### src/rtl/serial_subtractor.sv
// serial_subtractor
//   Digit-serial subtractor: computes X - Y - bin over WIDTH bits, DIGIT bits
//   per clock, LSB first, with a registered borrow between digits. X/Y are
//   in_a/in_b, or in_b/in_a when in_mode=1. One operation takes N=WIDTH/DIGIT
//   RUN cycles followed by a single DONE cycle.
//
// Parameters
//   WIDTH  operand/result width, >= 2, multiple of DIGIT
//   DIGIT  bits processed per RUN cycle, 1..WIDTH
//
// Ports
//   in_clk      clock, rising edge
//   in_rst      asynchronous active-high reset
//   in_start    start request, honoured only in IDLE or DONE
//   in_mode     0: in_a - in_b, 1: in_b - in_a (latched at start)
//   in_a, in_b  operands (latched at start)
//   in_borrow   initial borrow-in (latched at start)
//   out_busy    high while in RUN
//   out_done    one-cycle pulse, result valid
//   out_sub     difference
//   out_borrow  final borrow-out (unsigned underflow)
//   out_zero    out_sub == 0
//   out_ovf     two's-complement overflow
module serial_subtractor #(
    parameter int WIDTH = 8,
    parameter int DIGIT = 1
) (
    input  logic             in_clk,
    input  logic             in_rst,
    input  logic             in_start,
    input  logic             in_mode,
    input  logic [WIDTH-1:0] in_a,
    input  logic [WIDTH-1:0] in_b,
    input  logic             in_borrow,
    output logic             out_busy,
    output logic             out_done,
    output logic [WIDTH-1:0] out_sub,
    output logic             out_borrow,
    output logic             out_zero,
    output logic             out_ovf
);

    localparam int N  = WIDTH / DIGIT;
    localparam int CW = (N > 1) ? $clog2(N) : 1;

    typedef enum logic [1:0] {
        S_IDLE,
        S_RUN,
        S_DONE
    } state_t;

    state_t state, state_next;

    logic [WIDTH-1:0]       x_sr;        // effective minuend, shifted right each RUN cycle
    logic [WIDTH-1:0]       y_sr;        // effective subtrahend, shifted right each RUN cycle
    logic [WIDTH-1:0]       res_sr;      // result, digits enter at the MSB end
    logic                   brw;         // borrow carried between digits
    logic [CW-1:0]          cnt;
    logic                   x_msb;       // operand sign bits, needed for overflow after shifting out
    logic                   y_msb;

    logic [DIGIT-1:0]       digit_diff;
    logic                   digit_bout;
    logic                   chain_b;
    logic [WIDTH+DIGIT-1:0] res_cat;
    logic [WIDTH-1:0]       res_next;
    logic                   last;
    logic                   load;

    // Ripple of full-subtract cells across the low digit.
    always_comb begin
        digit_diff = '0;
        chain_b    = brw;
        for (int unsigned i = 0; i < DIGIT; i++) begin
            digit_diff[i] = x_sr[i] ^ y_sr[i] ^ chain_b;
            chain_b       = (~x_sr[i] & y_sr[i]) | (~(x_sr[i] ^ y_sr[i]) & chain_b);
        end
        digit_bout = chain_b;
    end

    // Concatenate-then-slice keeps the shift legal when DIGIT == WIDTH.
    assign res_cat  = {digit_diff, res_sr};
    assign res_next = res_cat[WIDTH+DIGIT-1:DIGIT];

    assign last = (cnt == CW'(N - 1));
    assign load = in_start && ((state == S_IDLE) || (state == S_DONE));

    always_ff @(posedge in_clk or posedge in_rst) begin
        if (in_rst) begin
            state <= S_IDLE;
        end else begin
            state <= state_next;
        end
    end

    always_comb begin
        state_next = state;
        case (state)
            S_IDLE:  if (in_start) state_next = S_RUN;
            S_RUN:   if (last)     state_next = S_DONE;
            S_DONE:  state_next = in_start ? S_RUN : S_IDLE;
            default: state_next = S_IDLE;
        endcase
    end

    assign out_busy = (state == S_RUN);
    assign out_done = (state == S_DONE);

    always_ff @(posedge in_clk or posedge in_rst) begin
        if (in_rst) begin
            x_sr       <= '0;
            y_sr       <= '0;
            res_sr     <= '0;
            brw        <= 1'b0;
            cnt        <= '0;
            x_msb      <= 1'b0;
            y_msb      <= 1'b0;
            out_sub    <= '0;
            out_borrow <= 1'b0;
            out_zero   <= 1'b0;
            out_ovf    <= 1'b0;
        end else if (load) begin
            x_sr  <= in_mode ? in_b : in_a;
            y_sr  <= in_mode ? in_a : in_b;
            x_msb <= in_mode ? in_b[WIDTH-1] : in_a[WIDTH-1];
            y_msb <= in_mode ? in_a[WIDTH-1] : in_b[WIDTH-1];
            brw   <= in_borrow;
            cnt   <= '0;
        end else if (state == S_RUN) begin
            x_sr   <= x_sr >> DIGIT;
            y_sr   <= y_sr >> DIGIT;
            res_sr <= res_next;
            brw    <= digit_bout;
            cnt    <= cnt + CW'(1);
            if (last) begin
                out_sub    <= res_next;
                out_borrow <= digit_bout;
                out_zero   <= (res_next == '0);
                out_ovf    <= (x_msb != y_msb) && (res_next[WIDTH-1] != x_msb);
            end
        end
    end

endmodule

### config.mk
export PLATFORM = ihp-sg13g2
export DESIGN_NAME = serial_subtractor
export DESIGN_NICKNAME = d
export VERILOG_FILES = /design/src/rtl/serial_subtractor.sv
export SDC_FILE = /design/constraint.sdc
export NUM_CORES = 1
export LEC_CHECK = 0
export ABC_AREA = 0
export BUFFER_PORTS_ARGS = -buffer_cell sg13g2_buf_1
export CORE_MARGIN = 20
export CORE_UTILIZATION = 50
export CTS_BUF_LIST = sg13g2_buf_4 sg13g2_buf_8 sg13g2_buf_16
export CTS_CLUSTER_SIZE = 5
export DETAILED_ROUTE_END_ITERATION = 10
export PLACE_DENSITY_LB_ADDON = 0.2
export SYNTH_ARGS = -nofsm -noshare
export SYNTH_HDL_FRONTEND = slang
export SYNTH_SLANG_ARGS = --single-unit
### constraint.sdc
create_clock -name in_clk -period 2 [get_ports in_clk]
set_clock_uncertainty 0.15 [all_clocks]
set_input_delay 0.3 -clock in_clk [delete_from_list [all_inputs] [get_ports in_clk]]
set_output_delay 0.3 -clock in_clk [all_outputs]
set_load 0.03 [all_outputs]
### ihp-sg13g2_excerpts/config.mk
# Excerpt of ihp-sg13g2/config.mk
# The design's config.mk overrides what is set with ?=.
export DONT_USE_CELLS += \
sg13g2_lgcp_1 \
sg13g2_sighold \
sg13g2_slgcp_1 \
sg13g2_dfrbp_2
export MIN_ROUTING_LAYER    ?= Metal2
export MAX_ROUTING_LAYER    ?= Metal5
### ihp-sg13g2_excerpts/tech.lef
# Excerpt of ihp-sg13g2/lef/sg13g2_tech.lef
LAYER Metal2
  TYPE ROUTING ;
  DIRECTION VERTICAL ;
  PITCH 0.48 ;
  WIDTH 0.20 ;
END Metal2
LAYER Metal3
  TYPE ROUTING ;
  DIRECTION HORIZONTAL ;
  PITCH 0.42 ;
  WIDTH 0.20 ;
END Metal3
LAYER Metal4
  TYPE ROUTING ;
  DIRECTION VERTICAL ;
  PITCH 0.48 ;
  WIDTH 0.20 ;
END Metal4
LAYER Metal5
  TYPE ROUTING ;
  DIRECTION HORIZONTAL ;
  PITCH 0.42 ;
  WIDTH 0.20 ;
END Metal5
# Excerpt of ihp-sg13g2/lef/sg13g2_stdcell.lef
SITE CoreSite
  CLASS CORE ;
  SIZE 0.48 BY 3.78 ;
END CoreSite
### ihp-sg13g2_excerpts/setRC.tcl
# Excerpt of ihp-sg13g2/setRC.tcl
# kohm/um and pF/um, for estimates until the routed wires are extracted.
set_layer_rc -layer Metal2 -resistance 2.53519E-03 -capacitance 1.69121E-04
set_layer_rc -layer Metal3 -resistance 1.54329E-03 -capacitance 1.82832E-04
set_layer_rc -layer Metal4 -resistance 6.31424E-04 -capacitance 1.66454E-04
set_layer_rc -layer Metal5 -resistance 6.84051E-04 -capacitance 8.57431E-05
set_wire_rc -signal -resistance 2.07259E-03 -capacitance 1.73072E-04
set_wire_rc -clock -resistance 2.48603E-03 -capacitance 1.44812E-04
### ihp-sg13g2_excerpts/cells.lib
/* Excerpt of the cell library that the flow read, with its values unchanged. It holds, for a
   selection of cell families, the type with the most instances after synthesis (run 1). It also
   covers part of the worst setup path after synthesis (run 1). Some of that path's arcs have their
   delay table, in full. Further tables are examples, with their first few index points only.
   Everything else is left out. */
/* ihp-sg13g2/lib/sg13g2_stdcell_typ_1p20V_25C.lib */
library (sg13g2_stdcell_typ_1p20V_25C) {
  delay_model : table_lookup;
  capacitive_load_unit (1,pf);
  leakage_power_unit : "1pW";
  time_unit : "1ns";
  voltage_unit : "1V";
  input_threshold_pct_fall : 50;
  input_threshold_pct_rise : 50;
  nom_temperature : 25;
  nom_voltage : 1.2;
  output_threshold_pct_fall : 50;
  output_threshold_pct_rise : 50;
  slew_lower_threshold_pct_fall : 20;
  slew_lower_threshold_pct_rise : 20;
  slew_upper_threshold_pct_fall : 80;
  slew_upper_threshold_pct_rise : 80;
  operating_conditions (sg13g2_stdcell_typ_1p20V_25C) {
    process : 1;
    temperature : 25;
    voltage : 1.2;
  }
  lu_table_template (TIMING_DELAY_7x7ds1) {
    variable_1 : input_net_transition;
    variable_2 : total_output_net_capacitance;
  }
  power_lut_template (passive_POWER_7x1ds1) {
    variable_1 : input_transition_time;
  }
  cell (sg13g2_a21oi_1) {
    area : 9.072;
    cell_leakage_power : 114.477;
    pin (Y) {
      direction : "output";
      function : "!((A1*A2)+B1)";
      timing () {
        related_pin : "A1";
        timing_sense : negative_unate;
        timing_type : combinational;
        cell_rise (TIMING_DELAY_7x7ds1) {
          index_1 ("0.0186, 0.0966, 0.174, 0.3294, 0.6408, 1.263, 2.5074");
          index_2 ("0.001, 0.0234, 0.039, 0.0648, 0.108, 0.18, 0.3");
          values ( \
            "0.0469102, 0.178703, 0.268736, 0.417645, 0.666346, 1.08112, 1.77306", \
            "0.0726478, 0.211162, 0.301619, 0.450773, 0.700058, 1.11469, 1.80719", \
            "0.0867366, 0.238452, 0.33006, 0.479457, 0.728737, 1.14493, 1.8359", \
            "0.104241, 0.286579, 0.384197, 0.536899, 0.787412, 1.20277, 1.8944", \
            "0.123357, 0.362764, 0.476565, 0.644055, 0.90416, 1.32262, 2.015", \
            "0.142695, 0.469674, 0.613915, 0.814119, 1.10644, 1.5496, 2.25152", \
            "0.167298, 0.610371, 0.806202, 1.06678, 1.42268, 1.93598, 2.69387" \
          );
        }
      }
    }
    pin (A1) {
      direction : "input";
      capacitance : 0.00301392;
    }
    pin (A2) {
      direction : "input";
      capacitance : 0.00304949;
    }
    pin (B1) {
      direction : "input";
      capacitance : 0.00287829;
    }
  }
  cell (sg13g2_buf_1) {
    area : 7.2576;
    pin (X) {
      direction : "output";
      function : "A";
      timing () {
        related_pin : "A";
        timing_sense : positive_unate;
        timing_type : combinational;
        cell_rise (TIMING_DELAY_7x7ds1) {
          index_1 ("0.0186, 0.0966, 0.174, 0.3294, 0.6408, 1.263, 2.5074");
          index_2 ("0.001, 0.0234, 0.039, 0.0648, 0.108, 0.18, 0.3");
          values ( \
            "0.0497009, 0.115315, 0.158891, 0.230819, 0.350969, 0.551218, 0.884669", \
            "0.0829743, 0.149228, 0.192875, 0.26469, 0.385024, 0.585176, 0.91895", \
            "0.103788, 0.170779, 0.214343, 0.286279, 0.406452, 0.606907, 0.940268", \
            "0.132908, 0.202704, 0.246186, 0.317797, 0.437829, 0.63809, 0.971759", \
            "0.172056, 0.249008, 0.292117, 0.363637, 0.483223, 0.683356, 1.01661", \
            "0.224761, 0.315172, 0.358203, 0.429152, 0.5489, 0.747993, 1.08054", \
            "0.295565, 0.406667, 0.45348, 0.525325, 0.64542, 0.845755, 1.1786" \
          );
        }
      }
    }
    pin (A) {
      direction : "input";
      capacitance : 0.00226339;
    }
  }
  cell (sg13g2_dfrbpq_1) {
    area : 48.9888;
    cell_leakage_power : 510.516;
    pin (Q) {
      direction : "output";
      function : "IQ";
    }
    pin (CLK) {
      direction : "input";
      capacitance : 0.00276968;
      internal_power () {
        rise_power (passive_POWER_7x1ds1) {
          index_1 ("0.0186, 0.0966, 0.174");
          values ( \
            "0.0110468, 0.0106605, 0.0106869" \
          );
        }
      }
    }
    pin (D) {
      direction : "input";
      capacitance : 0.00141962;
    }
    pin (RESET_B) {
      direction : "input";
      capacitance : 0.00508666;
    }
    ff (IQ,IQN) {
      clear : "RESET_B'";
      clocked_on : "CLK";
      next_state : "D";
    }
  }
  cell (sg13g2_mux2_1) {
    area : 18.144;
    cell_leakage_power : 246.339;
    pin (X) {
      direction : "output";
      function : "(!S*A0)+(S*A1)";
    }
    pin (A0) {
      direction : "input";
      capacitance : 0.00278055;
    }
    pin (A1) {
      direction : "input";
      capacitance : 0.00288461;
    }
    pin (S) {
      direction : "input";
      capacitance : 0.00505031;
    }
  }
  cell (sg13g2_nand2b_1) {
    area : 9.072;
    cell_leakage_power : 128.618;
    pin (Y) {
      direction : "output";
      function : "!(!A_N*B)";
    }
    pin (A_N) {
      direction : "input";
      capacitance : 0.00224218;
    }
    pin (B) {
      direction : "input";
      capacitance : 0.00302537;
    }
  }
  cell (sg13g2_o21ai_1) {
    area : 9.072;
    cell_leakage_power : 126.64;
    pin (Y) {
      direction : "output";
      function : "!((A1+A2)*B1)";
    }
    pin (A1) {
      direction : "input";
      capacitance : 0.00337155;
    }
    pin (A2) {
      direction : "input";
      capacitance : 0.0033406;
    }
    pin (B1) {
      direction : "input";
      capacitance : 0.00320963;
    }
  }
}
**The excerpt's cells in the synthesized netlist (run 1)**

Cells by type:

| cell | count | area of all instances (um2) |
|---|---|---|
| dfrbpq_1 | 42 | 2057.5 |
| mux2_1 | 28 | 508.0 |
| o21ai_1 | 20 | 181.4 |
| nand2b_1 | 18 | 163.3 |
| a21oi_1 | 16 | 145.2 |
| buf_1 | 7 | 50.8 |
| other types (20) | 55 | 584.2 |
| total | 186 | 3690.5 |

**Cell delays on the worst setup path before layout (run 1)**

No wires, ideal clock.

- Path kind: in2reg
- Arrival at the input port: 0.3000 ns

Arcs:

| cell | timing arc | edges | input transition (ns) | fanout | output load (pF) | cell delay (ns) |
|---|---|---|---|---|---|---|
| buf_1 | A -> X | rise -> rise | 0.0000 | 5 | 0.0114 | 0.0722 |
| buf_1 | A -> X | rise -> rise | 0.0557 | 10 | 0.0310 | 0.1527 |
| nand2_1 | A -> Y | rise -> fall | 0.1345 | 1 | 0.0030 | 0.0705 |
| a21oi_1 | A1 -> Y | fall -> rise | 0.0508 | 2 | 0.0054 | 0.0839 |
| a21o_1 | B1 -> X | rise -> rise | 0.0852 | 1 | 0.0014 | 0.0832 |

- Arrival time: 0.7625 ns
- Data required time: 1.7331 ns
- Path slack: 0.9706 ns

==> impl_results.html, run 1 <==
<table>
<tr><th>Metric</th><th>Value</th></tr>
<tr><th colspan="2">Run status</th></tr>
<tr><td>Outcome</td><td>complete, no violations</td></tr>
<tr><th colspan="2">Global routing</th></tr>
<tr><td>Pin count of the biggest net entering global routing</td><td>9</td></tr>
<tr><td>Global routing usage on Metal2</td><td>15.0%</td></tr>
<tr><td>Vias in the first global route</td><td>1501</td></tr>
<tr><td>Number of antenna violations at the first check in global routing</td><td>0</td></tr>
<tr><td>Grt peak-use layer</td><td>Metal2</td></tr>
<tr><td>GRT Metal4 Usage</td><td>0%</td></tr>
<tr><td>GRT Total Usage</td><td>5.45%</td></tr>
<tr><td>GRT Residual Overflow</td><td>0</td></tr>
<tr><td>Global-route wire length before repair</td><td>9470 µm</td></tr>
<tr><td>GR Util Metal3</td><td>7.71%</td></tr>
<tr><th colspan="2">CTS</th></tr>
<tr><td>H-Tree Depth</td><td>3</td></tr>
<tr><td>Number of buffers added to fix hold violations after cts</td><td>0</td></tr>
<tr><td>Clock slew at the register clock pins of the worst setup and hold paths</td><td>40 ps</td></tr>
<tr><td>Root Buffer Master</td><td>sg13g2_buf_4</td></tr>
<tr><td>Latest clock arrival within the worst-skew pair</td><td>220 ps</td></tr>
<tr><td>Buffers from clock root to sink, at most</td><td>2</td></tr>
<tr><td>Count of instances resized after the clock tree is built</td><td>0</td></tr>
<tr><td>Number of buffers added by the clock tree synthesis step</td><td>9</td></tr>
<tr><td>Sink Count</td><td>42</td></tr>
<tr><td>TritonCTS clock tree</td><td>done</td></tr>
<tr><td>Setup bufs post-CTS</td><td>0</td></tr>
<tr><th colspan="2">Critical path</th></tr>
<tr><td>Worst path arrival time</td><td>1130 ps</td></tr>
<tr><td>CP Data Required Time</td><td>1550 ps</td></tr>
<tr><td>Max Fanout on Critical Path</td><td>8</td></tr>
<tr><td>Startpoint class of the critical path</td><td>flip-flop</td></tr>
<tr><td>Type of the worst setup path</td><td>flip-flop to output port</td></tr>
<tr><td>Category of the worst setup path capture point</td><td>output port</td></tr>
<tr><th colspan="2">STA</th></tr>
<tr><td>Pins over their fanout limit</td><td>0</td></tr>
<tr><td>Achievable Freq</td><td>0.632 GHz</td></tr>
<tr><td>RSZ-0062 raised after global routing</td><td>no</td></tr>
<tr><td>Period utilization</td><td>79.2%</td></tr>
<tr><td>Final sum of negative setup slack</td><td>0 ps</td></tr>
<tr><td>Post-route minimum period</td><td>1580 ps</td></tr>
<tr><td>Number of pins exceeding their max-slew limit in the final report</td><td>0</td></tr>
<tr><td>Relative max-transition margin</td><td>90.0%</td></tr>
<tr><td>Worst Tran Pin Value</td><td>250 ps</td></tr>
<tr><td>Final hold slack</td><td>138 ps</td></tr>
<tr><td>Final count of hold timing violations</td><td>0</td></tr>
<tr><td>Finish-stage setup viols</td><td>0</td></tr>
<tr><th colspan="2">Floorplanning</th></tr>
<tr><td>Die span in x</td><td>126 µm</td></tr>
<tr><td>Number of well taps</td><td>0</td></tr>
<tr><td>Initial core utilization</td><td>51.9%</td></tr>
<tr><td>Io pins</td><td>34</td></tr>
<tr><td>Vertical die dimension</td><td>126 µm</td></tr>
<tr><td>Core footprint</td><td>7110 µm²</td></tr>
<tr><td>Standard-cell rows</td><td>22</td></tr>
<tr><td>Full die area</td><td>15900 µm²</td></tr>
<tr><th colspan="2">Power</th></tr>
<tr><td>Static power due to leakage</td><td>208 nW</td></tr>
<tr><td>Pwr Total</td><td>3.12 mW</td></tr>
<tr><td>Worst IR drop on VDD</td><td>8750 µV</td></tr>
<tr><td>PD cells</td><td>756 nW/µm²</td></tr>
<tr><th colspan="2">Routing</th></tr>
<tr><td>Total via count after detailed routing</td><td>1457</td></tr>
<tr><td>Detailed Route Iter0 Violations</td><td>61</td></tr>
<tr><td>Detailed-routing iteration count for the pre-antenna-repair pass</td><td>4</td></tr>
<tr><td>Average via count per standard cell</td><td>5.90</td></tr>
<tr><td>DRC viols</td><td>0</td></tr>
<tr><td>Routed Antenna Nets</td><td>0</td></tr>
<tr><td>Detailed-route wire length</td><td>5950 µm</td></tr>
<tr><td>Drt wl/cell</td><td>24.1 µm</td></tr>
<tr><th colspan="2">Synth</th></tr>
<tr><td>Post-synthesis cell count</td><td>186</td></tr>
<tr><td>Post-Synthesis Mean Instance Area</td><td>19.8 µm²</td></tr>
<tr><td>Cell accounting for the most synthesized area</td><td>sg13g2_dfrbpq_1</td></tr>
<tr><td>Cell types occupying the most area after synthesis</td><td>sg13g2_dfrbpq_1 (56%), sg13g2_mux2_1 (14%), sg13g2_o21ai_1 (4.9%)</td></tr>
<tr><td>Flops &amp; latches, synth</td><td>42</td></tr>
<tr><td>Syn_nets</td><td>207</td></tr>
<tr><td>Count of unique library cells instantiated by Yosys</td><td>26</td></tr>
<tr><td>Share of the synthesized area in the top cell type</td><td>55.8%</td></tr>
<tr><td>Syn. warnings</td><td>1</td></tr>
<tr><td>Part of the Yosys area used for sequential elements</td><td>55.8%</td></tr>
<tr><td>Cell area after synthesis</td><td>3690 µm²</td></tr>
<tr><th colspan="2">Final layout</th></tr>
<tr><td>Fraction of final layout cells with drive strength greater than 1</td><td>6.07%</td></tr>
<tr><td>Area of the multi-input gates</td><td>1450 µm²</td></tr>
<tr><td>Number of antenna repair diodes</td><td>0</td></tr>
<tr><td>Post-route design area</td><td>4120 µm²</td></tr>
<tr><td>Area taken by flip-flops and latches</td><td>2060 µm²</td></tr>
<tr><td>Final net count</td><td>264</td></tr>
<tr><td>Area Overhead vs Synth</td><td>11.7%</td></tr>
<tr><td>Fillcell total</td><td>382</td></tr>
<tr><th colspan="2">Run</th></tr>
<tr><td>Max-Cap Viols</td><td>0</td></tr>
<tr><th colspan="2">Hold path</th></tr>
<tr><td>Hold crit path type</td><td>flip-flop to flip-flop</td></tr>
<tr><th colspan="2">Placement</th></tr>
<tr><td>Cell area after placement</td><td>3960 µm²</td></tr>
<tr><td>Routability congestion estimate from global placement</td><td>0.492</td></tr>
<tr><td>Number of buffer cells added on primary ports</td><td>33</td></tr>
<tr><td>Dpl hpwl</td><td>4660 µm</td></tr>
</table>
## final cells by class
cell class              instances  share of cell area (%)
flip-flops and latches         42                    49.9
repair buffers                 57                    10.0
clock inverters                 6                   0.792
multi-input cells             129                    35.2
inverters                       4                   0.880
clock buffers                   9                    3.17
## worst max-delay path: stages (launching register included)
cell and delay, ps:
sg13g2_dfrbpq_1 180, sg13g2_nand2b_2 140, sg13g2_inv_8 30, sg13g2_buf_1 170, sg13g2_buf_1 200, sg13g2_buf_1 190
## cell usage after synthesis
master,n
sg13g2_nor2_1,16
sg13g2_a21o_1,5
sg13g2_nand4_1,1
sg13g2_nor3_1,2
sg13g2_nand2_1,7
sg13g2_xnor2_1,2
sg13g2_nand2b_1,18
sg13g2_mux2_2,1
sg13g2_nand3_1,3
sg13g2_a22oi_1,1
sg13g2_a21oi_1,16
sg13g2_inv_8,1
sg13g2_xor2_1,1
sg13g2_and3_1,1
sg13g2_buf_8,4
sg13g2_nand2_2,1
sg13g2_nand2b_2,1
sg13g2_inv_2,1
sg13g2_o21ai_1,20
sg13g2_buf_1,7
sg13g2_or4_2,1
sg13g2_dfrbpq_1,42
sg13g2_nor4_1,1
sg13g2_inv_1,2
sg13g2_mux2_1,28
sg13g2_nor2b_1,3
## worst paths after layout
| path | startpoint | cells past startpoint | slack (ps) | to |
|---|---|---|---|---|
| max | state[1] | 5 | 420 | out_busy |
| min | out_borrow | 2 | 140 | out_borrow |
| max reg2reg | state[1] | 7 | 620 | y_sr[3] |
| min reg2reg | out_borrow | 2 | 140 | out_borrow |
| max in group asynchronous | in_rst | 4 | 920 | state[0] |
| min in group asynchronous | in_rst | 2 | 300 | y_sr[2] |
## cells by family after synthesis
kind of cell | after synthesis | share of synthesized area [%]
AND/OR/NAND/NOR | 55 | 13.0
AO/OA/AOI/OAI | 42 | 10.9
flip-flops | 42 | 55.8
multiplexers | 29 | 14.3
buffers and inverters | 15 | 4.92
XOR/XNOR | 3 | 1.18
## power breakdown
group	switching, mW	internal (mW)
clock network	0.189	0.174
logic	0.466	0.448
registers	0.162	1.68
## cell usage in the layout, fill, tap and decap left out, drive strengths merged, types with 2 or more instances in the layout
cell / instances
nand3: 3
a21oi: 16
mux2: 29
inv: 10
nand2b: 19
o21ai: 20
nor2: 16
nand2: 8
nor3: 2
dfrbpq: 42
xnor2: 2
a21o: 5
nor2b: 3
buf: 66
## metrics by stage
step                      setup slack, ps  util [%]  cells
final                                 417      58.0    247
after global routing                  309      58.0    247
after CTS                             395      58.0    247
after detailed placement              643      55.7    232
after global placement                672      55.7    232
after floorplan                       610         -    186
## layer usage
layer   routed length [µm]  up-vias
Metal5                   0        -
Metal2                3440      652
Metal1                   -      797
Metal3                2420        8
Metal4                  86        0
## sequential cells by signal (all words and copies together) (netlist names)
name / cells
out_borrow: 1
cnt: 3
res_sr: 7
brw: 1
y_sr: 8
out_sub: 8
x_sr: 8
out_ovf: 1
state: 2
x_msb: 1
out_zero: 1
y_msb: 1
Power figures use the tool's default switching activity.
==> inputs of run 2 (changes only) <==
clock period = 1.6 ns   (was 2 ns; I/O delays follow)
==> run 2 against run 1 <==
  * Register-to-register slack lost 210 ps
  * Combinational power grew 25%
  * Highest routed layer unchanged
  * Largest power group unchanged
  * Final area shrank 0.26%
==> impl_results.html, run 2 (synthesized netlist as in run 1, its figures left out) <==
<table>
<tr><th>Metric</th><th>Value</th></tr>
<tr><th colspan="2">Run status</th></tr>
<tr><td>Outcome</td><td>complete, no violations</td></tr>
<tr><th colspan="2">Placement</th></tr>
<tr><td>Routability congestion estimate from global placement</td><td>0.491</td></tr>
<tr><td>Setup slack at placement</td><td>351 ps</td></tr>
<tr><td>Number of buffer cells added on primary ports</td><td>33</td></tr>
<tr><td>Dpl hpwl</td><td>4510 µm</td></tr>
<tr><td>Cell area after placement</td><td>3950 µm²</td></tr>
<tr><th colspan="2">CTS</th></tr>
<tr><td>Setup bufs post-CTS</td><td>0</td></tr>
<tr><td>Number of buffers added to fix hold violations after cts</td><td>0</td></tr>
<tr><td>Buffers from clock root to sink, at most</td><td>2</td></tr>
<tr><td>Latest clock arrival within the worst-skew pair</td><td>220 ps</td></tr>
<tr><td>TritonCTS clock tree</td><td>done</td></tr>
<tr><td>Sink Count</td><td>42</td></tr>
<tr><td>Root Buffer Master</td><td>sg13g2_buf_4</td></tr>
<tr><td>Number of buffers added by the clock tree synthesis step</td><td>9</td></tr>
<tr><td>Clock slew at the register clock pins of the worst setup and hold paths</td><td>50 ps</td></tr>
<tr><td>Count of instances resized after the clock tree is built</td><td>0</td></tr>
<tr><td>H-Tree Depth</td><td>3</td></tr>
<tr><th colspan="2">STA</th></tr>
<tr><td>Pins over their fanout limit</td><td>0</td></tr>
<tr><td>Period utilization</td><td>84.4%</td></tr>
<tr><td>Final count of hold timing violations</td><td>0</td></tr>
<tr><td>Finish-stage setup viols</td><td>0</td></tr>
<tr><td>Relative max-transition margin</td><td>90.9%</td></tr>
<tr><td>Achievable Freq</td><td>0.741 GHz</td></tr>
<tr><td>RSZ-0062 raised after global routing</td><td>no</td></tr>
<tr><td>Final setup slack of the worst path</td><td>250 ps</td></tr>
<tr><td>Final sum of negative setup slack</td><td>0 ps</td></tr>
<tr><td>Number of pins exceeding their max-slew limit in the final report</td><td>0</td></tr>
<tr><td>Post-route minimum period</td><td>1350 ps</td></tr>
<tr><td>Worst Tran Pin Value</td><td>228 ps</td></tr>
<tr><th colspan="2">Final layout</th></tr>
<tr><td>Most common library cell in the layout ignoring fill and taps</td><td>sg13g2_buf_1</td></tr>
<tr><td>Final net count</td><td>262</td></tr>
<tr><td>Fillcell total</td><td>398</td></tr>
<tr><td>Fraction of final layout cells with drive strength greater than 1</td><td>6.94%</td></tr>
<tr><td>Area of the multi-input gates</td><td>1450 µm²</td></tr>
<tr><td>Utilization after layout</td><td>57.9%</td></tr>
<tr><td>Post-route design area</td><td>4110 µm²</td></tr>
<tr><td>Area taken by flip-flops and latches</td><td>2060 µm²</td></tr>
<tr><td>Number of antenna repair diodes</td><td>0</td></tr>
<tr><td>Largest registers</td><td>out_sub x8, x_sr x8, y_sr x8</td></tr>
<tr><td>Area Overhead vs Synth</td><td>11.4%</td></tr>
<tr><td>Most frequent cells in the layout</td><td>sg13g2_buf_1 (53), sg13g2_dfrbpq_1 (42), sg13g2_mux2_1 (28)</td></tr>
<tr><th colspan="2">Critical path</th></tr>
<tr><td>Max Fanout on Critical Path</td><td>6</td></tr>
<tr><td>Category of the worst setup path capture point</td><td>output port</td></tr>
<tr><td>CP Data Required Time</td><td>1210 ps</td></tr>
<tr><td>Startpoint class of the critical path</td><td>flip-flop</td></tr>
<tr><td>Worst path arrival time</td><td>960 ps</td></tr>
<tr><td>R2r setup slk</td><td>410 ps</td></tr>
<tr><td>Type of the worst setup path</td><td>flip-flop to output port</td></tr>
<tr><th colspan="2">Routing</th></tr>
<tr><td>Drt wl/cell</td><td>23.6 µm</td></tr>
<tr><td>Detailed-routing wirelength on Metal2</td><td>3300 µm</td></tr>
<tr><td>WL Metal3</td><td>2390 µm</td></tr>
<tr><td>Detailed-routing iteration count for the pre-antenna-repair pass</td><td>4</td></tr>
<tr><td>Average via count per standard cell</td><td>5.93</td></tr>
<tr><td>Highest routing layer actually used</td><td>Metal4</td></tr>
<tr><td>Detailed Route Iter0 Violations</td><td>75</td></tr>
<tr><td>Detailed-route wire length</td><td>5770 µm</td></tr>
<tr><td>Total via count after detailed routing</td><td>1453</td></tr>
<tr><td>DRC viols</td><td>0</td></tr>
<tr><td>Total Metal4 wirelength after detailed routing</td><td>85 µm</td></tr>
<tr><td>Routed Antenna Nets</td><td>0</td></tr>
<tr><th colspan="2">Floorplanning</th></tr>
<tr><td>Standard-cell rows</td><td>22</td></tr>
<tr><td>Full die area</td><td>15900 µm²</td></tr>
<tr><td>Core footprint</td><td>7110 µm²</td></tr>
<tr><td>Io pins</td><td>34</td></tr>
<tr><td>Die span in x</td><td>126 µm</td></tr>
<tr><td>Number of well taps</td><td>0</td></tr>
<tr><td>Initial core utilization</td><td>51.9%</td></tr>
<tr><td>Vertical die dimension</td><td>126 µm</td></tr>
<tr><th colspan="2">Power</th></tr>
<tr><td>Part of the power in the clock network</td><td>11.7%</td></tr>
<tr><td>Worst IR drop on VDD</td><td>5650 µV</td></tr>
<tr><td>Switching pwr</td><td>1.02 mW</td></tr>
<tr><td>Logic pwr share</td><td>29.4%</td></tr>
<tr><td>Internal power</td><td>2.88 mW</td></tr>
<tr><td>Static power due to leakage</td><td>206 nW</td></tr>
<tr><td>PD cells</td><td>948 nW/µm²</td></tr>
<tr><td>Share of total power consumed by net switching</td><td>26.2%</td></tr>
<tr><td>Sequential power share</td><td>58.9%</td></tr>
<tr><th colspan="2">Global routing</th></tr>
<tr><td>GRT Total Usage</td><td>5.47%</td></tr>
<tr><td>Global-route wire length before repair</td><td>9570 µm</td></tr>
<tr><td>Pin count of the biggest net entering global routing</td><td>9</td></tr>
<tr><td>Vias in the first global route</td><td>1531</td></tr>
<tr><td>Number of antenna violations at the first check in global routing</td><td>0</td></tr>
<tr><td>GRT Residual Overflow</td><td>0</td></tr>
<tr><th colspan="2">Run</th></tr>
<tr><td>Max-Cap Viols</td><td>0</td></tr>
<tr><th colspan="2">Hold path</th></tr>
<tr><td>Hold crit path type</td><td>input port to flip-flop</td></tr>
</table>
## run 2: cell types whose count changed in the layout (fill, tap and decap cells not counted), sizes merged
cell  change
buf       -2
## run 2: routing by layer
layer / vias to the layer above / track usage, %
Metal1: 794 / -
Metal2: 637 / 14.9
Metal3: 22 / 7.86
Metal4: 0 / 0
Metal5: - / 0
## run 2: power by group through the flow
stage / logic, mW / registers, mW / clock network [mW]
floorplan: 0.863 / 2.38 / 0
global placement: 1.12 / 2.31 / 0
detailed placement: 1.15 / 2.32 / 0
CTS: 1.16 / 2.30 / 0.472
global route: 1.26 / 2.34 / 0.513
finish: 1.14 / 2.30 / 0.456
## run 2: per-stage QoR
| step | power [mW] | hold slack, ps | cells |
|---|---|---|---|
| 2_1_floorplan | 3.24 | 118 | 186 |
| 3_3_place_gp | 3.43 | 130 | 230 |
| 3_5_place_dp | 3.48 | 147 | 230 |
| 4_1_cts | 3.94 | 83.5 | 245 |
| 5_1_grt | 4.12 | 81.8 | 245 |
| 6_report | 3.90 | 93.1 | 245 |
## run 2: final cells by class
cell class                      instances  share of cell area [%]
Clock buffer                            9                    3.18
Clock inverter                          6                   0.794
Inverter                                4                   0.883
Multi-Input combinational cell        129                    35.3
Sequential cell                        42                    50.0
Timing Repair Buffer                   55                    9.80
## run 2: path summary, 6_finish.rpt
kind | startpoint | end | depth (start not counted)
setup reg to reg | state[0] | y_sr[0] | 6
hold / removal | in_a[6] | x_sr[6] | 3
min in group asynchronous | in_rst | out_sub[4] | 2
hold reg to reg | out_borrow | out_borrow | 2
setup / recovery | state[0] | out_busy | 4
max in group asynchronous | in_rst | x_sr[7] | 4
## run 2: worst max-delay path: stages, from the launching register on
cell and delay [ps]:
sg13g2_dfrbpq_1 220, sg13g2_nand2b_2 110, sg13g2_inv_8 40, sg13g2_buf_1 160, sg13g2_buf_1 190
==> inputs of run 3 (changes only) <==
clock period = 1.1 ns   (was 1.6 ns; I/O delays follow)
==> run 3 against run 2 <==
  * First-iteration DRC count grew 23%
  * Core utilization up 5.1 points
  * Hold slack worse by 78 ps
  * Non-clock buffer count is 14 higher
  * Sequential cell count stayed put
  * Critical endpoint unchanged
  * Largest cell class unchanged
==> impl_results.html, run 3 (synthesized netlist as in run 1, its figures left out) <==
<table>
<tr><th>Metric</th><th>Value</th></tr>
<tr><th colspan="2">Run status</th></tr>
<tr><td>Outcome</td><td>complete, no violations</td></tr>
<tr><th colspan="2">Routing</th></tr>
<tr><td>Average via count per standard cell</td><td>5.66</td></tr>
<tr><td>DRC viols</td><td>0</td></tr>
<tr><td>Detailed-routing wirelength on Metal2</td><td>3580 µm</td></tr>
<tr><td>Detailed Route Iter0 Violations</td><td>92</td></tr>
<tr><td>WL Metal3</td><td>2470 µm</td></tr>
<tr><td>Routed Antenna Nets</td><td>0</td></tr>
<tr><td>Detailed-route wire length</td><td>6110 µm</td></tr>
<tr><td>Total via count after detailed routing</td><td>1467</td></tr>
<tr><td>Detailed-routing iteration count for the pre-antenna-repair pass</td><td>4</td></tr>
<tr><td>Total Metal4 wirelength after detailed routing</td><td>65 µm</td></tr>
<tr><td>Drt wl/cell</td><td>23.6 µm</td></tr>
<tr><th colspan="2">Power</th></tr>
<tr><td>Worst IR drop on VDD</td><td>7080 µV</td></tr>
<tr><td>Pwr Total</td><td>6.24 mW</td></tr>
<tr><td>Static power due to leakage</td><td>195 nW</td></tr>
<tr><td>PD cells</td><td>1400 nW/µm²</td></tr>
<tr><th colspan="2">STA</th></tr>
<tr><td>Number of pins exceeding their max-slew limit in the final report</td><td>0</td></tr>
<tr><td>Achievable Freq</td><td>0.931 GHz</td></tr>
<tr><td>Final setup slack of the worst path</td><td>25.6 ps</td></tr>
<tr><td>Relative max-transition margin</td><td>90.9%</td></tr>
<tr><td>Post-route minimum period</td><td>1070 ps</td></tr>
<tr><td>Worst Tran Pin Value</td><td>229 ps</td></tr>
<tr><td>Period utilization</td><td>97.7%</td></tr>
<tr><td>RSZ-0062 raised after global routing</td><td>yes</td></tr>
<tr><td>Final count of hold timing violations</td><td>0</td></tr>
<tr><td>Finish-stage setup viols</td><td>0</td></tr>
<tr><td>Pins over their fanout limit</td><td>0</td></tr>
<tr><td>Final sum of negative setup slack</td><td>0 ps</td></tr>
<tr><th colspan="2">Floorplanning</th></tr>
<tr><td>Initial core utilization</td><td>51.9%</td></tr>
<tr><td>Core footprint</td><td>7110 µm²</td></tr>
<tr><td>Full die area</td><td>15900 µm²</td></tr>
<tr><td>Standard-cell rows</td><td>22</td></tr>
<tr><td>Io pins</td><td>34</td></tr>
<tr><td>Number of well taps</td><td>0</td></tr>
<tr><td>Die span in x</td><td>126 µm</td></tr>
<tr><td>Vertical die dimension</td><td>126 µm</td></tr>
<tr><th colspan="2">Final layout</th></tr>
<tr><td>Most frequent cells in the layout</td><td>sg13g2_buf_1 (56), sg13g2_dfrbpq_1 (40), sg13g2_mux2_1 (28)</td></tr>
<tr><td>Final net count</td><td>276</td></tr>
<tr><td>Most common library cell in the layout ignoring fill and taps</td><td>sg13g2_buf_1</td></tr>
<tr><td>Area Overhead vs Synth</td><td>21.2%</td></tr>
<tr><td>Utilization after layout</td><td>62.9%</td></tr>
<tr><td>Fraction of final layout cells with drive strength greater than 1</td><td>15.8%</td></tr>
<tr><td>Largest registers</td><td>out_sub x8, x_sr x8, y_sr x8</td></tr>
<tr><td>Fillcell total</td><td>359</td></tr>
<tr><td>Number of antenna repair diodes</td><td>0</td></tr>
<tr><td>Post-route design area</td><td>4470 µm²</td></tr>
<tr><th colspan="2">Critical path</th></tr>
<tr><td>Cell at the slowest stage of the critical path</td><td>sg13g2_dfrbpq_2</td></tr>
<tr><td>Category of the worst setup path capture point</td><td>output port</td></tr>
<tr><td>Type of the worst setup path</td><td>flip-flop to output port</td></tr>
<tr><td>Cell chain of the critical path</td><td>nand2b_2 &gt; inv_8 &gt; buf_16 &gt; buf_16</td></tr>
<tr><td>Worst path arrival time</td><td>760 ps</td></tr>
<tr><td>Startpoint class of the critical path</td><td>flip-flop</td></tr>
<tr><td>CP Launch Point</td><td>state[1]</td></tr>
<tr><td>CP Data Required Time</td><td>780 ps</td></tr>
<tr><td>Crit path largest cell delay</td><td>190 ps</td></tr>
<tr><td>Worst reg2reg startpoint</td><td>state[1]</td></tr>
<tr><td>Cell occurring most often along the worst timing path</td><td>sg13g2_buf_16</td></tr>
<tr><td>Max Fanout on Critical Path</td><td>5</td></tr>
<tr><th colspan="2">Placement</th></tr>
<tr><td>Dpl hpwl</td><td>4640 µm</td></tr>
<tr><td>Number of buffer cells added on primary ports</td><td>33</td></tr>
<tr><td>Cell area after placement</td><td>4020 µm²</td></tr>
<tr><td>Setup slack at placement</td><td>32.7 ps</td></tr>
<tr><td>Routability congestion estimate from global placement</td><td>0.491</td></tr>
<tr><th colspan="2">CTS</th></tr>
<tr><td>H-Tree Depth</td><td>3</td></tr>
<tr><td>TritonCTS clock tree</td><td>done</td></tr>
<tr><td>Latest clock arrival within the worst-skew pair</td><td>230 ps</td></tr>
<tr><td>Sink Count</td><td>42</td></tr>
<tr><td>Number of buffers added by the clock tree synthesis step</td><td>9</td></tr>
<tr><td>Buffers from clock root to sink, at most</td><td>2</td></tr>
<tr><td>Clock slew at the register clock pins of the worst setup and hold paths</td><td>40 ps</td></tr>
<tr><td>Root Buffer Master</td><td>sg13g2_buf_4</td></tr>
<tr><th colspan="2">Hold path</th></tr>
<tr><td>Hold crit path type</td><td>input port to flip-flop</td></tr>
<tr><td>Startpoint of the most critical hold path</td><td>in_a[5]</td></tr>
<tr><th colspan="2">Global routing</th></tr>
<tr><td>Pin count of the biggest net entering global routing</td><td>9</td></tr>
<tr><td>Number of antenna violations at the first check in global routing</td><td>0</td></tr>
<tr><td>GRT Residual Overflow</td><td>0</td></tr>
<tr><td>GRT Total Usage</td><td>5.50%</td></tr>
<tr><td>Global-route wire length before repair</td><td>9530 µm</td></tr>
<tr><td>Vias in the first global route</td><td>1501</td></tr>
<tr><th colspan="2">Run</th></tr>
<tr><td>Max-Cap Viols</td><td>0</td></tr>
</table>
==> run 3: cell types whose count changed in the layout (fill, tap and decap cells not counted), sizes merged <==
| cell | delta |
|---|---|
| dlygate4sd3 | +1 |
| buf | +13 |
==> run 3: metrics by stage <==
stage                     cells  hold slack, ps
after floorplan             186             118
after global placement      233             131
after detailed placement    233             147
after CTS                   253            5.62
after global routing        259            6.37
final                       259            14.8
==> run 3: critical path, delay by kind of cell (launching register included) <==
| family | cells | cell delay (ps) |
|---|---|---|
| buf+inv | 3 | 190 |
| flops | 1 | 190 |
| simple gates | 1 | 150 |
==> run 3: path summary, 6_finish.rpt <==
kind / endpoint / slack (ps) / depth (start not counted)
setup / recovery: out_busy / 30 / 4
hold / removal: x_sr[5] / 10 / 3
setup reg to reg: y_sr[1] / 50 / 7
hold reg to reg: out_borrow / 150 / 2
max in group asynchronous: y_sr[3] / 430 / 3
min in group asynchronous: x_msb / 70 / 2
==> run 3: what timing repair did <==
action	4_1_cts	5_1_grt
pin swaps	0	3
setup buffers	5	5
hold buffers	0	1
endpoints found under the setup margin	1	23
endpoints found under the hold margin	0	1
resized for setup	6	20
==> run 3: cell type report <==
type / count / area (µm²) / area share (%)
timing repair buffer: 69 / 717 / 16.0
sequential: 42 / 2060 / 46.1
inverter: 4 / 38.1 / 0.852
clock buffer: 9 / 131 / 2.92
clock inverter: 6 / 32.7 / 0.730
multi-input combinational: 129 / 1490 / 33.4
==> run 3: power by group <==
group	internal (mW)	switching, mW
combinational	1.24	0.999
clock	0.317	0.345
sequential	3.06	0.282
==> run 3: metal layers <==
metal | vias to the layer above | part of all wire [%] | GRT usage [%]
Metal5 | - | 0 | 0
Metal2 | 638 | 59 | 14.6
Metal3 | 9 | 40 | 8.09
Metal1 | 820 | - | -
Metal4 | 0 | 1.1 | 0.150
